### src/rtl/mem_wb_stage_if.sv
// Data-memory port of the MEM/WB stage: req/gnt request channel plus rvalid read return.
// The stage drives the master side and the data memory drives the slave side.
interface mem_wb_stage_if;
    logic        dmem_req;
    logic        dmem_we;
    logic [31:0] dmem_addr;
    logic [31:0] dmem_wdata;
    logic [3:0]  dmem_be;
    logic        dmem_gnt;
    logic        dmem_rvalid;
    logic [31:0] dmem_rdata;

    modport master (
        output dmem_req, dmem_we, dmem_addr, dmem_wdata, dmem_be,
        input  dmem_gnt, dmem_rvalid, dmem_rdata
    );

    modport slave (
        input  dmem_req, dmem_we, dmem_addr, dmem_wdata, dmem_be,
        output dmem_gnt, dmem_rvalid, dmem_rdata
    );
endinterface

### src/rtl/mem_wb_stage.sv
// RV32I memory-access / writeback stage: sub-word loads and stores over a req/gnt/rvalid
// port, registered writeback triple, and upstream stall while a memory access is in flight.
module mem_wb_stage #(
    parameter int unsigned TIMEOUT = 255
) (
    input  logic                  clk,
    input  logic                  reset_n,
    input  logic                  in_valid,
    output logic                  in_ready,
    input  logic [31:0]           alu_in,
    input  logic [31:0]           DataB_in,
    input  logic [31:0]           pcPlus4_in,
    input  logic [4:0]            AddrD_in,
    input  logic                  RegWEn_in,
    input  logic                  MemRW_in,
    input  logic [1:0]            WBSel_in,
    input  logic [2:0]            funct3_in,
    mem_wb_stage_if.master        dmem,
    output logic                  RegWEn_out,
    output logic [4:0]            AddrD_out,
    output logic [31:0]           DataD_out,
    output logic                  mem_err
);

    typedef enum logic [1:0] {IDLE, REQ, WAIT} state_t;

    // Counter only has to reach TIMEOUT-1; the abort happens on that cycle's edge.
    localparam int unsigned CNT_W = (TIMEOUT > 1) ? $clog2(TIMEOUT) : 1;

    state_t             state_q, state_d;
    logic [CNT_W-1:0]   cnt_q, cnt_d;

    logic [1:0]         lane_q, lane_d;
    logic [2:0]         funct3_q, funct3_d;
    logic [4:0]         rd_q, rd_d;
    logic               regwen_q, regwen_d;

    logic               req_q, req_d;
    logic               we_q, we_d;
    logic [31:0]        addr_q, addr_d;
    logic [31:0]        wdata_q, wdata_d;
    logic [3:0]         be_q, be_d;

    logic               wb_en_q, wb_en_d;
    logic [4:0]         wb_addr_q, wb_addr_d;
    logic [31:0]        wb_data_q, wb_data_d;
    logic               err_q, err_d;

    logic               accept, mem_op, f3_ok, aligned, timeout_hit;
    logic [3:0]         be_new;
    logic [31:0]        wdata_new, rd_shift, load_data;

    assign in_ready    = (state_q == IDLE);
    assign accept      = in_valid & in_ready;
    assign timeout_hit = (TIMEOUT != 0) && (32'(cnt_q) == TIMEOUT - 1);

    // Legality of the incoming access: funct3 set depends on load vs store, then natural alignment.
    always_comb begin
        mem_op = MemRW_in | (WBSel_in == 2'b00);
        if (MemRW_in)
            f3_ok = funct3_in inside {3'b000, 3'b001, 3'b010};
        else
            f3_ok = funct3_in inside {3'b000, 3'b001, 3'b010, 3'b100, 3'b101};
        case (funct3_in[1:0])
            2'b10:   aligned = (alu_in[1:0] == 2'b00);
            2'b01:   aligned = ~alu_in[0];
            default: aligned = 1'b1;
        endcase
    end

    always_comb begin
        be_new    = 4'b1111;
        wdata_new = DataB_in;
        case (funct3_in[1:0])
            2'b00: begin
                be_new    = 4'b0001 << alu_in[1:0];
                wdata_new = {4{DataB_in[7:0]}};
            end
            2'b01: begin
                be_new    = 4'b0011 << {alu_in[1], 1'b0};
                wdata_new = {2{DataB_in[15:0]}};
            end
            default: ;
        endcase
    end

    assign rd_shift = dmem.dmem_rdata >> {lane_q, 3'b000};

    always_comb begin
        case (funct3_q)
            3'b000:  load_data = {{24{rd_shift[7]}}, rd_shift[7:0]};
            3'b100:  load_data = {24'h0, rd_shift[7:0]};
            3'b001:  load_data = {{16{rd_shift[15]}}, rd_shift[15:0]};
            3'b101:  load_data = {16'h0, rd_shift[15:0]};
            default: load_data = dmem.dmem_rdata;
        endcase
    end

    // NOTE: every signal gets a hold/idle default before the case so no path infers a latch.
    always_comb begin
        state_d   = state_q;
        cnt_d     = cnt_q;
        lane_d    = lane_q;
        funct3_d  = funct3_q;
        rd_d      = rd_q;
        regwen_d  = regwen_q;
        req_d     = req_q;
        we_d      = we_q;
        addr_d    = addr_q;
        wdata_d   = wdata_q;
        be_d      = be_q;
        wb_en_d   = 1'b0;
        wb_addr_d = wb_addr_q;
        wb_data_d = wb_data_q;
        err_d     = 1'b0;

        case (state_q)
            IDLE: begin
                if (accept) begin
                    if (!mem_op) begin
                        wb_en_d   = RegWEn_in & (AddrD_in != 5'd0);
                        wb_addr_d = AddrD_in;
                        wb_data_d = (WBSel_in == 2'b10) ? pcPlus4_in : alu_in;
                    end else if (!(f3_ok && aligned)) begin
                        err_d = 1'b1;
                    end else begin
                        state_d  = REQ;
                        cnt_d    = '0;
                        req_d    = 1'b1;
                        we_d     = MemRW_in;
                        addr_d   = {alu_in[31:2], 2'b00};
                        be_d     = be_new;
                        wdata_d  = wdata_new;
                        lane_d   = alu_in[1:0];
                        funct3_d = funct3_in;
                        rd_d     = AddrD_in;
                        regwen_d = RegWEn_in;
                    end
                end
            end
            REQ: begin
                if (dmem.dmem_gnt) begin
                    req_d   = 1'b0;
                    state_d = we_q ? IDLE : WAIT;
                    cnt_d   = '0;
                end else if (timeout_hit) begin
                    req_d   = 1'b0;
                    state_d = IDLE;
                    err_d   = 1'b1;
                end else begin
                    cnt_d = cnt_q + CNT_W'(1);
                end
            end
            WAIT: begin
                if (dmem.dmem_rvalid) begin
                    state_d   = IDLE;
                    wb_en_d   = regwen_q & (rd_q != 5'd0);
                    wb_addr_d = rd_q;
                    wb_data_d = load_data;
                end else if (timeout_hit) begin
                    state_d = IDLE;
                    err_d   = 1'b1;
                end else begin
                    cnt_d = cnt_q + CNT_W'(1);
                end
            end
            default: state_d = IDLE;
        endcase
    end

    // NOTE: state is updated with non-blocking assignments so every register samples pre-edge values.
    always_ff @(posedge clk or negedge reset_n) begin
        if (!reset_n) begin
            state_q   <= IDLE;
            cnt_q     <= '0;
            lane_q    <= '0;
            funct3_q  <= '0;
            rd_q      <= '0;
            regwen_q  <= 1'b0;
            req_q     <= 1'b0;
            we_q      <= 1'b0;
            addr_q    <= '0;
            wdata_q   <= '0;
            be_q      <= '0;
            wb_en_q   <= 1'b0;
            wb_addr_q <= '0;
            wb_data_q <= '0;
            err_q     <= 1'b0;
        end else begin
            state_q   <= state_d;
            cnt_q     <= cnt_d;
            lane_q    <= lane_d;
            funct3_q  <= funct3_d;
            rd_q      <= rd_d;
            regwen_q  <= regwen_d;
            req_q     <= req_d;
            we_q      <= we_d;
            addr_q    <= addr_d;
            wdata_q   <= wdata_d;
            be_q      <= be_d;
            wb_en_q   <= wb_en_d;
            wb_addr_q <= wb_addr_d;
            wb_data_q <= wb_data_d;
            err_q     <= err_d;
        end
    end

    assign dmem.dmem_req   = req_q;
    assign dmem.dmem_we    = we_q;
    assign dmem.dmem_addr  = addr_q;
    assign dmem.dmem_wdata = wdata_q;
    assign dmem.dmem_be    = be_q;

    assign RegWEn_out = wb_en_q;
    assign AddrD_out  = wb_addr_q;
    assign DataD_out  = wb_data_q;
    assign mem_err    = err_q;

endmodule

### src/flat_wrapper.sv
// flat-port wrapper written by rule: the top's interface ports become plain ports
module mem_wb_stage_flat 
#(
    parameter int unsigned TIMEOUT = 255
)
  (clk, reset_n, in_valid, in_ready, alu_in, DataB_in, pcPlus4_in, AddrD_in, RegWEn_in, MemRW_in, WBSel_in, funct3_in, RegWEn_out, AddrD_out, DataD_out, mem_err, dmem_dmem_req, dmem_dmem_we, dmem_dmem_addr, dmem_dmem_wdata, dmem_dmem_be, dmem_dmem_gnt, dmem_dmem_rvalid, dmem_dmem_rdata);
  mem_wb_stage_if dmem_i ();
  input  logic clk;
  input  logic reset_n;
  input  logic in_valid;
  output logic in_ready;
  input  logic [31:0] alu_in;
  input  logic [31:0] DataB_in;
  input  logic [31:0] pcPlus4_in;
  input  logic [4:0] AddrD_in;
  input  logic RegWEn_in;
  input  logic MemRW_in;
  input  logic [1:0] WBSel_in;
  input  logic [2:0] funct3_in;
  output logic RegWEn_out;
  output logic [4:0] AddrD_out;
  output logic [31:0] DataD_out;
  output logic mem_err;
  output wire logic [$bits(dmem_i.dmem_req)-1:0] dmem_dmem_req;
  output wire logic [$bits(dmem_i.dmem_we)-1:0] dmem_dmem_we;
  output wire logic [$bits(dmem_i.dmem_addr)-1:0] dmem_dmem_addr;
  output wire logic [$bits(dmem_i.dmem_wdata)-1:0] dmem_dmem_wdata;
  output wire logic [$bits(dmem_i.dmem_be)-1:0] dmem_dmem_be;
  input wire logic [$bits(dmem_i.dmem_gnt)-1:0] dmem_dmem_gnt;
  input wire logic [$bits(dmem_i.dmem_rvalid)-1:0] dmem_dmem_rvalid;
  input wire logic [$bits(dmem_i.dmem_rdata)-1:0] dmem_dmem_rdata;
  assign dmem_dmem_req = dmem_i.dmem_req;
  assign dmem_dmem_we = dmem_i.dmem_we;
  assign dmem_dmem_addr = dmem_i.dmem_addr;
  assign dmem_dmem_wdata = dmem_i.dmem_wdata;
  assign dmem_dmem_be = dmem_i.dmem_be;
  assign dmem_i.dmem_gnt = dmem_dmem_gnt;
  assign dmem_i.dmem_rvalid = dmem_dmem_rvalid;
  assign dmem_i.dmem_rdata = dmem_dmem_rdata;
  mem_wb_stage #(.TIMEOUT(TIMEOUT)) u_core (.clk(clk), .reset_n(reset_n), .in_valid(in_valid), .in_ready(in_ready), .alu_in(alu_in), .DataB_in(DataB_in), .pcPlus4_in(pcPlus4_in), .AddrD_in(AddrD_in), .RegWEn_in(RegWEn_in), .MemRW_in(MemRW_in), .WBSel_in(WBSel_in), .funct3_in(funct3_in), .dmem(dmem_i), .RegWEn_out(RegWEn_out), .AddrD_out(AddrD_out), .DataD_out(DataD_out), .mem_err(mem_err));
endmodule
### config.mk
export PLATFORM = asap7
export DESIGN_NAME = mem_wb_stage_flat
export DESIGN_NICKNAME = d
export VERILOG_FILES = /design/src/rtl/mem_wb_stage_if.sv /design/src/rtl/mem_wb_stage.sv /design/src/flat_wrapper.sv
export SDC_FILE = /design/constraint.sdc
export NUM_CORES = 1
export LEC_CHECK = 0
export ABC_CLOCK_PERIOD_IN_PS = 830
export BUFFER_PORTS_ARGS = -buffer_cell BUFx2_ASAP7_75t_R
export CAP_MARGIN = 20
export CORE_ASPECT_RATIO = 1.2
export CORE_MARGIN = 1.2
export CORE_UTILIZATION = 58
export CORNER = WC
export CTS_CLUSTER_DIAMETER = 25
export DETAILED_ROUTE_END_ITERATION = 10
export PLACE_DENSITY = 0.88
export SLEW_MARGIN = 15
export SYNTH_ARGS = -nofsm -noshare
export SYNTH_HDL_FRONTEND = slang
export SYNTH_SLANG_ARGS = --single-unit
### constraint.sdc
# times in ps, capacitances in fF
create_clock -name clk -period 830 [get_ports clk]
set_clock_uncertainty 5 [all_clocks]
set_input_delay 41.5 -clock clk [delete_from_list [all_inputs] [get_ports clk]]
set_output_delay 41.5 -clock clk [all_outputs]
set_load 0.5 [all_outputs]
After elaboration in Yosys (flattened, before gate mapping)
Cells that the tools add are included.
{"block": "op_classes", "n_addsub": 1, "n_eq_ne": 20, "shift": 3, "n_mux": 46, "n_bitwise": 5, "n_reduce_logical": 19}
{"operator": "two-way mux 32 bit", "n": 4}
{"operator": "case mux 32 bit (2 select lines)", "n": 2}
{"operator": "case mux 32 bit (4 select lines)", "n": 1}
{"operator": "two-way mux 8 bit", "n": 6}
{"operator": "right shift 32 x 5 -> 16 bit", "n": 1}
{"operator": "case mux 8 bit (3 select lines)", "n": 1}
{"operator": "two-way mux 1 bit", "n": 15}
{"operator": "two-way mux 5 bit", "n": 3}
{"operator": "nonzero test 5 bit", "n": 3}
{"operator": "two-way mux 2 bit", "n": 7}
{"operator": "== test 3 bit, second input constant", "n": 4}
{"operator": "!= test 2 bit, second input constant", "n": 6}
{"operator": "case mux 5 bit (2 select lines)", "n": 1}
{"operator": "AND reduction 5 bit", "n": 2}
{"operator": "adder 8 x 1 -> 8 bit, second input constant", "n": 1}
{"operator": "== test 8 bit, second input constant", "n": 1}
{"operator": "logical NOT 2 bit", "n": 4}
{"operator": "case mux 4 bit (2 select lines)", "n": 1}
{"operator": "AND reduction 4 bit", "n": 2}
{"operator": "== test 2 bit, second input constant", "n": 3}
{"operator": "== test 3 x 1 -> 1 bit, second input constant", "n": 2}
{"operator": "logical NOT 3 bit", "n": 2}
{"operator": "case mux 1 bit (2 select lines)", "n": 3}
{"operator": "case mux 2 bit (3 select lines)", "n": 1}
{"operator": "other kinds (13)", "n": 18}
{"block": "word_totals", "regBits": 128, "output_inout_bits": 110, "elab_cells": 109}

Longest topological paths before layout
Gate-level depths: netlist of the first run.
{"block": "logic_depth", "word_depth": 8, "ltp_mapped": 8}

Worst setup path after synthesis of the first run
OpenSTA, ideal clock, no wires.
{"block": "synth_timing", "kind": "register to register", "from": "reg u_core.lane_q[1]", "to": "reg u_core.wb_data_q[30], in the netlist u_core.DataD_out[30]", "setup_time_ps": 33.3, "arrival_ps": 412.7, "required_ps": 791.7, "setup_slack_ps": 379.0, "path_stages_with_launch": 9, "n_path_buf": 3, "path_cell_list": "DFFASRHQNx1 -> INVx1 -> BUFx2 -> AO211x2 -> AO21x1 -> AO31x2 -> BUFx2 -> OA211x2 -> BUFx2"}
{"block": "synth_between", "elab_chain_len": 4}
{"item": "start: declaration", "line_no": "mem_wb_stage.sv:33", "text": "logic [1:0] lane_q, lane_d;"}
{"item": "start signal: assignment", "line_no": "mem_wb_stage.sv:192", "text": "lane_q <= lane_d;"}
{"item": "right shift 32 x 5 -> 16 bit", "line_no": "mem_wb_stage.sv:87", "text": "assign rd_shift = dmem.dmem_rdata >> {lane_q, 3'b000};"}
{"item": "case mux 32 bit (4 select lines)", "line_no": "mem_wb_stage.sv:90", "text": "case (funct3_q)"}
{"item": "two-way mux 32 bit", "line_no": "mem_wb_stage.sv:155", "text": "if (dmem.dmem_rvalid) begin"}
{"item": "case mux 32 bit (2 select lines)", "line_no": "mem_wb_stage.sv:117", "text": "case (state_q)"}
{"item": "end signal: assignment", "line_no": "mem_wb_stage.sv:203", "text": "wb_data_q <= wb_data_d;"}
{"item": "end: declaration", "line_no": "mem_wb_stage.sv:46", "text": "logic [31:0] wb_data_q, wb_data_d;"}
No other way between the ends. The select of a mux whose other input is x is not followed.
A chain may end at the register's enable or synchronous reset.

Worst setup path in the final report of the first run
{"block": "layout_timing", "from": "reg u_core.state_q[1]", "to": "reg u_core.wb_data_q[4], in the netlist u_core.DataD_out[4]"}
{"block": "layout_between", "elab_chain_len": 4, "word_cells_on_any_way": 9}
{"item": "start: declaration", "line_no": "mem_wb_stage.sv:30", "text": "state_t state_q, state_d;"}
{"item": "start signal: assignment", "line_no": "mem_wb_stage.sv:190", "text": "state_q <= state_d;"}
{"item": "logical NOT 2 bit", "line_no": "mem_wb_stage.sv:53, mem_wb_stage.sv:117"}
{"item": "AND 1 bit", "line_no": "mem_wb_stage.sv:54", "text": "assign accept = in_valid & in_ready;"}
{"item": "!= test 2 bit (no line)"}
{"item": "AND reduction 4 bit (no line)"}
Parallel ways exist; a longest one is shown, timed or not.

==> results of run 1 <==
metal layers:
layer  track usage, %  vias to the layer above
M1                  -                     3766
M2               30.3                     5421
M3               32.4                     1108
M4               5.22                      166
M5               4.47                        2
M6                  0                        0
M7                  0                        -
tightest hold or removal path, delay by kind of cell:
family                 cells  cell delay, ps
AO/OA/AOI/OAI              1              30
buffers and inverters      3              84
cells in the mapped netlist, types with 2 or more instances:
master,number
AO21x1,78
BUFx2,61
DFFASRHQNx1,128
OAI21x1,5
AO31x2,10
NOR2x1,13
NAND2x1,61
OA22x2,2
OR2x2,5
AO32x1,3
OR5x1,2
AND2x2,98
AND4x1,2
BUFx3,14
AO221x1,24
AOI21x1,31
AND3x1,41
OA211x2,49
OR4x1,17
OA21x2,21
AO22x1,23
INVx1,132
OR3x1,10
BUFx6f,2
AO211x2,3
final cells by class:
cell class                 instances  area (um^2)  share of cell area, %
tap                              110         3.21                   2.08
tie                              130         5.69                   3.68
multi-input combinational        505         52.3                   33.9
inverter                         132         5.79                   3.75
sequential                       128         48.5                   31.4
clock inverter                    12         1.05                  0.679
clock buffer                      20         3.69                   2.39
timing repair buffer             463         34.3                   22.2
flip-flops by register name (all words and copies together) (netlist names), 2 cells and up:
signal                  cells
u_core.AddrD_out            5
u_core.DataD_out           32
u_core.cnt_q                8
u_core.dmem.dmem_addr      30
u_core.dmem.dmem_be         4
u_core.dmem.dmem_wdata     32
u_core.funct3_q             3
u_core.lane_q               2
u_core.rd_q                 5
u_core.state_q              2
what timing repair did:
item,4_1_cts,5_1_grt
hold buffers,189,7
hold endpoints to repair,172,7
setup buffers,0,0
setup endpoints to repair,0,0
final timing paths:
| check | startpoint | endpoint | slack (ps) | cells after the start |
|---|---|---|---|---|
| max in group asynchronous | reset_n | u_core.dmem.dmem_wdata[0] | 692 | 5 |
| worst max register to register | u_core.state_q[1] | u_core.DataD_out[4] | 193 | 7 |
| worst min-delay path | AddrD_in[4] | u_core.rd_q[4] | 4 | 4 |
| worst max-delay path | u_core.state_q[1] | u_core.DataD_out[4] | 193 | 7 |
| worst min register to register | u_core.dmem.dmem_wdata[19] | u_core.dmem.dmem_wdata[19] | 79 | 1 |
| min in group asynchronous | reset_n | u_core.rd_q[4] | 14 | 5 |
where the power goes:
group / switching (mW) / total (mW) / internal, mW / leakage (nW)
clock network: 0.0615 / 0.139 / 0.0771 / 91.7
registers: 0.0333 / 0.236 / 0.203 / 307
logic: 0.106 / 0.238 / 0.131 / 1170
cells by family (layout without fill, tap and decap cells):
group           count (synthesis)  after routing  share of synthesized area [%]
compound gates                252            252                           26.3
other cells                     2            130                         0.0776
simple gates                  253            253                           20.1
buf+inv                       209            627                           10.4
flops                         128            128                           43.1
==> metrics.txt, run 1 <==
status=complete, no violations; routed wl M3=about 1700 um; root buf cell=BUFx4; most common cell after layout, fill and taps aside=BUFx2; final setup vio count=0; Worst-Skew Late Latency=~120 ps; Post-DP Area=approximately 130 um^2; # fillers=between 700 and 800; All-Layer GR Usage=about 15%; TritonCTS clock tree=built; pins over their slew limit=0; peak supply drop=roughly 0.0021 V; DRT antenna net count=0; drt via density=around 7.0; Rows=55; Syn Area/Cell=between 0.1 and 0.15 um^2; Clock Sinks=128; DRC=0; largest net degree at the start of global routing=76; Max Cap Viol=0; DRT Pass-1 Iters=4; most frequent cells in the layout=454 x BUFx2, 131 x INVx1, 128 x DFFASRHQNx1, 128 x TIEHIx1, 98 x AND2x2; Core Footprint=188 um^2; PortBufs=252; Die H=between 15 and 20 um; clock-pin slew on the worst setup and hold paths=23 ps; vias in the first global route=slightly below 10,000; Hold WS=approximately 3.7 ps; highest-delay cell along the critical path=DFFASRHQNx1; top post-synthesis cells by area=DFFASRHQNx1 43%, AND2x2 7.6%, AO21x1 6.1%; minimum clock period=about 640 ps; #FFs+latches synth=approximately 130; Place WS=~220 ps; count of boundary I/O pins=roughly 260; CP endpoint kind=flop; htree depth=4; Synth Instances=between 800 and 900; Setup TNS=0 ps; WP data required=a little over 900 ps; vias=between 10,000 and 15,000; Synth Flop Type=DFFASRHQNx1; wire length on M4=slightly above 500 um; Crit Path Max Fanout=36; post-DP HPWL=between 2000 and 2500 um; Final GP Congestion=0.593; Placed Cells=1,266; n_diodes=0; Final Routed Wirelength=between 3000 and 4000 um; area share of the largest cell type after synthesis=a little over two fifths; async set-reset flop share out of synthesis=100%; Clock Path Buffers=2; initial DRC count=between 300 and 400; die area=267 um^2; CP Class=reg -> reg; Slew headroom=between 10% and 20%; fin area=155 um^2; overall power=0.613 mW; Final Hold Violating Endpoints=0; non-filler cells, final=~1,500; WL M2=about 940 um; initial core utilization=between 60% and 70%; fmax=1.57 GHz; unrepaired setup endpoints after global routing=no; critical path's largest stage delay=126 ps; Hold Crit Class=in -> reg; share of post-route cells with drive strength above 1=49.5%; P_leak=~1600 nW; mapped cell area=113 um^2; total grt overflow=0; Synth area leader=DFFASRHQNx1; WP data arrival=between 700 and 800 ps; Worst Setup Slack, final=193 ps; Critical Path Start Type=flop; count of cell types in the netlist=34; Area Overhead vs Synth=37.2%; Syn. warnings=1; Seq/Total Area, Yosys=43.1%; Final Cycle Share=between 70% and 80%; die width=between 15 and 20 um; worst-path cell chain=INVx1, AND2x2, AOI21x1, BUFx2, AND2x2, AO31x2, BUFx2; Power per Cell Area=3970 nW/um^2; end-of-flow core utilization=between 80 and 90%; nets=~1,500; first-pass GRT wire length=between 5000 and 6000 um; Slew @ Worst Pin=around 270 ps; family with the most delay on the worst path=buffers and inverters; Buf/Inv on CP=3; Num CTS Buffers=17; wire length per cell=roughly 2.2 um
Power figures use the tool's default switching activity.
==> run 2, diff against run 1 <==
- ABC_AREA: not set -> 1
- ABC_CLOCK_PERIOD_IN_PS: 830 -> 585
- CORE_UTILIZATION: 58 -> 49
- PLACE_DENSITY: 0.88 -> 0.79
- clock period: 830 -> 585 ps (I/O delays scaled with it)
==> run 2 against run 1 <==
Net effect: cell area is 11% higher; sequential power is 61% higher; register-to-register slack worse by 150 ps; combinational power grew to 2.8 times the previous value; largest cell class unchanged; sequential share of layout area is 3.1 points lower; setup slack worse by 150 ps; hold slack better by 0.96 ps; via count is 11% higher; global-route usage is 1.5 points lower; total power is 110% higher; die area is 23% higher; synthesized cell count is 15% higher.
==> metrics.txt, run 2 <==
status=complete, no violations; DRT antenna net count=0 (unchanged); Sequential cell area=48.5 um^2 (unchanged); share of post-route cells with drive strength above 1=41.3% (-8.2 points); # fillers=1,219 (+62%); worst-path cell chain=INVx2, AND3x2, NOR2x1, INVx2, NAND2x2, BUFx2, NOR2x1, OAI21x1, BUFx2, NAND2x1, BUFx2; Core Footprint=243 um^2 (+30%); die width=16.8 um (+11%); peak supply drop=0.00311 V (+48%); Synth Flop Type=DFFASRHQNx1; Clock Sinks=128 (unchanged); post-DP HPWL=2550 um (+16%); root buf cell=BUFx4; Syn Area/Cell=0.125 um^2 (-6.1%); pins over their slew limit=0 (unchanged); overall power=1.26 mW (+110%); All-Layer GR Usage=13.3% (-1.5 points); die area=330 um^2 (+23%); mapped cell area=121 um^2 (+7.8%); Reg power frac=30.0% (-8.5 points); Max Cap Viol=0 (unchanged); total grt overflow=0 (unchanged); PortBufs=252 (unchanged); Switching Share=38.6% (+5.9 points); Final Cycle Share=92.0% (+15 points); vias=11,600 (+11%); Rows=63 (+15%); CP endpoint kind=flop; fmax=1.86 GHz (+18%); drt via density=6.63 (-4.9%); #FFs+latches synth=128 (unchanged); Final Routed Wirelength=3680 um (+11%); initial core utilization=49.9% (-10 points); end-of-flow core utilization=70.6% (-12 points); Power per Cell Area=7350 nW/um^2 (+85%); Final GP Congestion=0.569 (-4.0%); unrepaired setup endpoints after global routing=no; Synth Instances=969 (+15%); area share of the largest cell type after synthesis=39.9% (-3.1 points); minimum clock period=538 ps (-99.3 ps); Setup TNS=0 ps (unchanged); TritonCTS clock tree=built; top post-synthesis cells by area=DFFASRHQNx1 40%, AO21x1 9.6%, OAI21x1 7.9%; Clock Path Buffers=2 (unchanged); Num CTS Buffers=17 (unchanged); most used cell, CP=BUFx2; DRT Pass-1 Iters=4 (unchanged); Final Hold Violating Endpoints=0 (unchanged); first-pass GRT wire length=5580 um (+11%); Die H=19.6 um (+11%); clock power share=17.2% (-5.4 points); Sw Pwr=0.487 mW (+140%); largest net degree at the start of global routing=67 (-12%); most common cell after layout, fill and taps aside=BUFx2; count of cell types in the netlist=35 (+2.9%); P_leak=1720 nW (+9.7%); combinational share of power=52.8% (+14 points); top cells by count, synth=162 x INVx1, 134 x AO21x1, 128 x DFFASRHQNx1; Critical Path Start Type=flop; DRC=0 (unchanged); nets=1,755 (+15%); top-count cell post-synth=INVx1; WP data required=671 ps (-243 ps); multi-input logic area=60.2 um^2 (+15%); most frequent cells in the layout=549 x BUFx2, 161 x INVx1, 134 x AO21x1; P_int=0.774 mW (+88%); non-filler cells, final=1,749 (+17%); Worst-Skew Late Latency=125 ps (+2 ps); n_diodes=0 (unchanged); Placed Cells=1,437 (+14%); WP data arrival=625 ps (-98 ps); Hold Crit Class=in -> reg; critical path's largest stage delay=111 ps (-15 ps); highest-delay cell along the critical path=DFFASRHQNx1; Crit Path Max Fanout=17 (-53%); Seq/Total Area, Yosys=39.9% (-3.1 points); async set-reset flop share out of synthesis=100% (unchanged); clock-pin slew on the worst setup and hold paths=23 ps (about the same); count of boundary I/O pins=255 (unchanged); CP Class=reg -> reg; initial DRC count=268 (-23%); Hold WS=4.63 ps (+0.965 ps); Slew headroom=27.5% (+11 points); final setup vio count=0 (unchanged); Slew @ Worst Pin=232 ps (-34.9 ps); htree depth=4 (unchanged); Area Overhead vs Synth=41.4%; Syn. warnings=1 (unchanged); Synth area leader=DFFASRHQNx1; vias in the first global route=11,000 (+13%); wire length per cell=2.10 um (-4.6%)
[run 2: logic make-up (layout without fill, tap and decap cells)]
group                     Yosys count  after routing  share of synthesized area, %
xor gates and xnor gates            4              4                         0.528
AOI/OAI and AO/OA                 303            303                          27.0
DFF                               128            128                          39.9
and+or+nand+nor                   300            300                          22.0
buffers and inverters             232            758                          10.4
other                               2            130                        0.0720
[run 2: worst max-delay path, delay by kind of cell, from the launching register on]
kind                   cells  cell delay [ps]
buffers and inverters      5              205
and+or+nand+nor            5              158
DFF                        1              111
AOI/OAI and AO/OA          1               21
[run 2: timing repair]
action / 4_1_cts / 5_1_grt
endpoints found under the hold margin: 184 / 10
hold buffers: 270 / 10
setup buffers: 0 / 0
[run 2: power groups by stage]
stage	clock network [mW]	logic (mW)	registers [mW]
after floorplan	0	0.452	0.373
after global placement	0	0.596	0.381
after detailed placement	0	0.602	0.383
after CTS	0.218	0.659	0.379
after global routing	0.225	0.700	0.384
final	0.217	0.667	0.379
[run 2: worst paths after layout]
| path | endpoint | start | slack (ps) | depth (start not counted) |
|---|---|---|---|---|
| worst min-delay path | u_core.AddrD_out[4] | AddrD_in[4] | 5 | 5 |
| worst max-delay path | u_core.DataD_out[31] | u_core.state_q[1] | 47 | 11 |
| max in group asynchronous | u_core.dmem.dmem_wdata[31] | reset_n | 493 | 5 |
| worst min register to register | u_core.dmem.dmem_req | u_core.dmem.dmem_req | 80 | 1 |
| worst max register to register | u_core.DataD_out[31] | u_core.state_q[1] | 47 | 11 |
| min in group asynchronous | u_core.DataD_out[0] | reset_n | 17 | 5 |
[run 2: layer usage]
layer	track usage, %	routed length [um]	vias up
M4	4.31	477	197
M7	0	0	-
M6	0	0	0
M2	26.9	1100	6096
M1	-	-	4284
M5	4.80	208	0
M3	28.8	1890	1020
[run 2: final cells by class]
type                    instances  area share (%)
well taps                     126            2.14
clock buffers                  22            2.56
inverters                     171            4.47
repair buffers                555            23.7
clock inverters                10           0.501
flip-flops and latches        128            28.3
tie cells                     130            3.31
multi-input cells             607            35.0
[run 2: through the flow]
| stage | setup slack, ps | instance area [um^2] |
|---|---|---|
| floorplan | 180 | 127 |
| CTS | 52.5 | 171 |
| global route | 31.2 | 172 |
| detailed placement | 111 | 146 |
| global placement | 117 | 146 |
| finish | 46.9 | 172 |
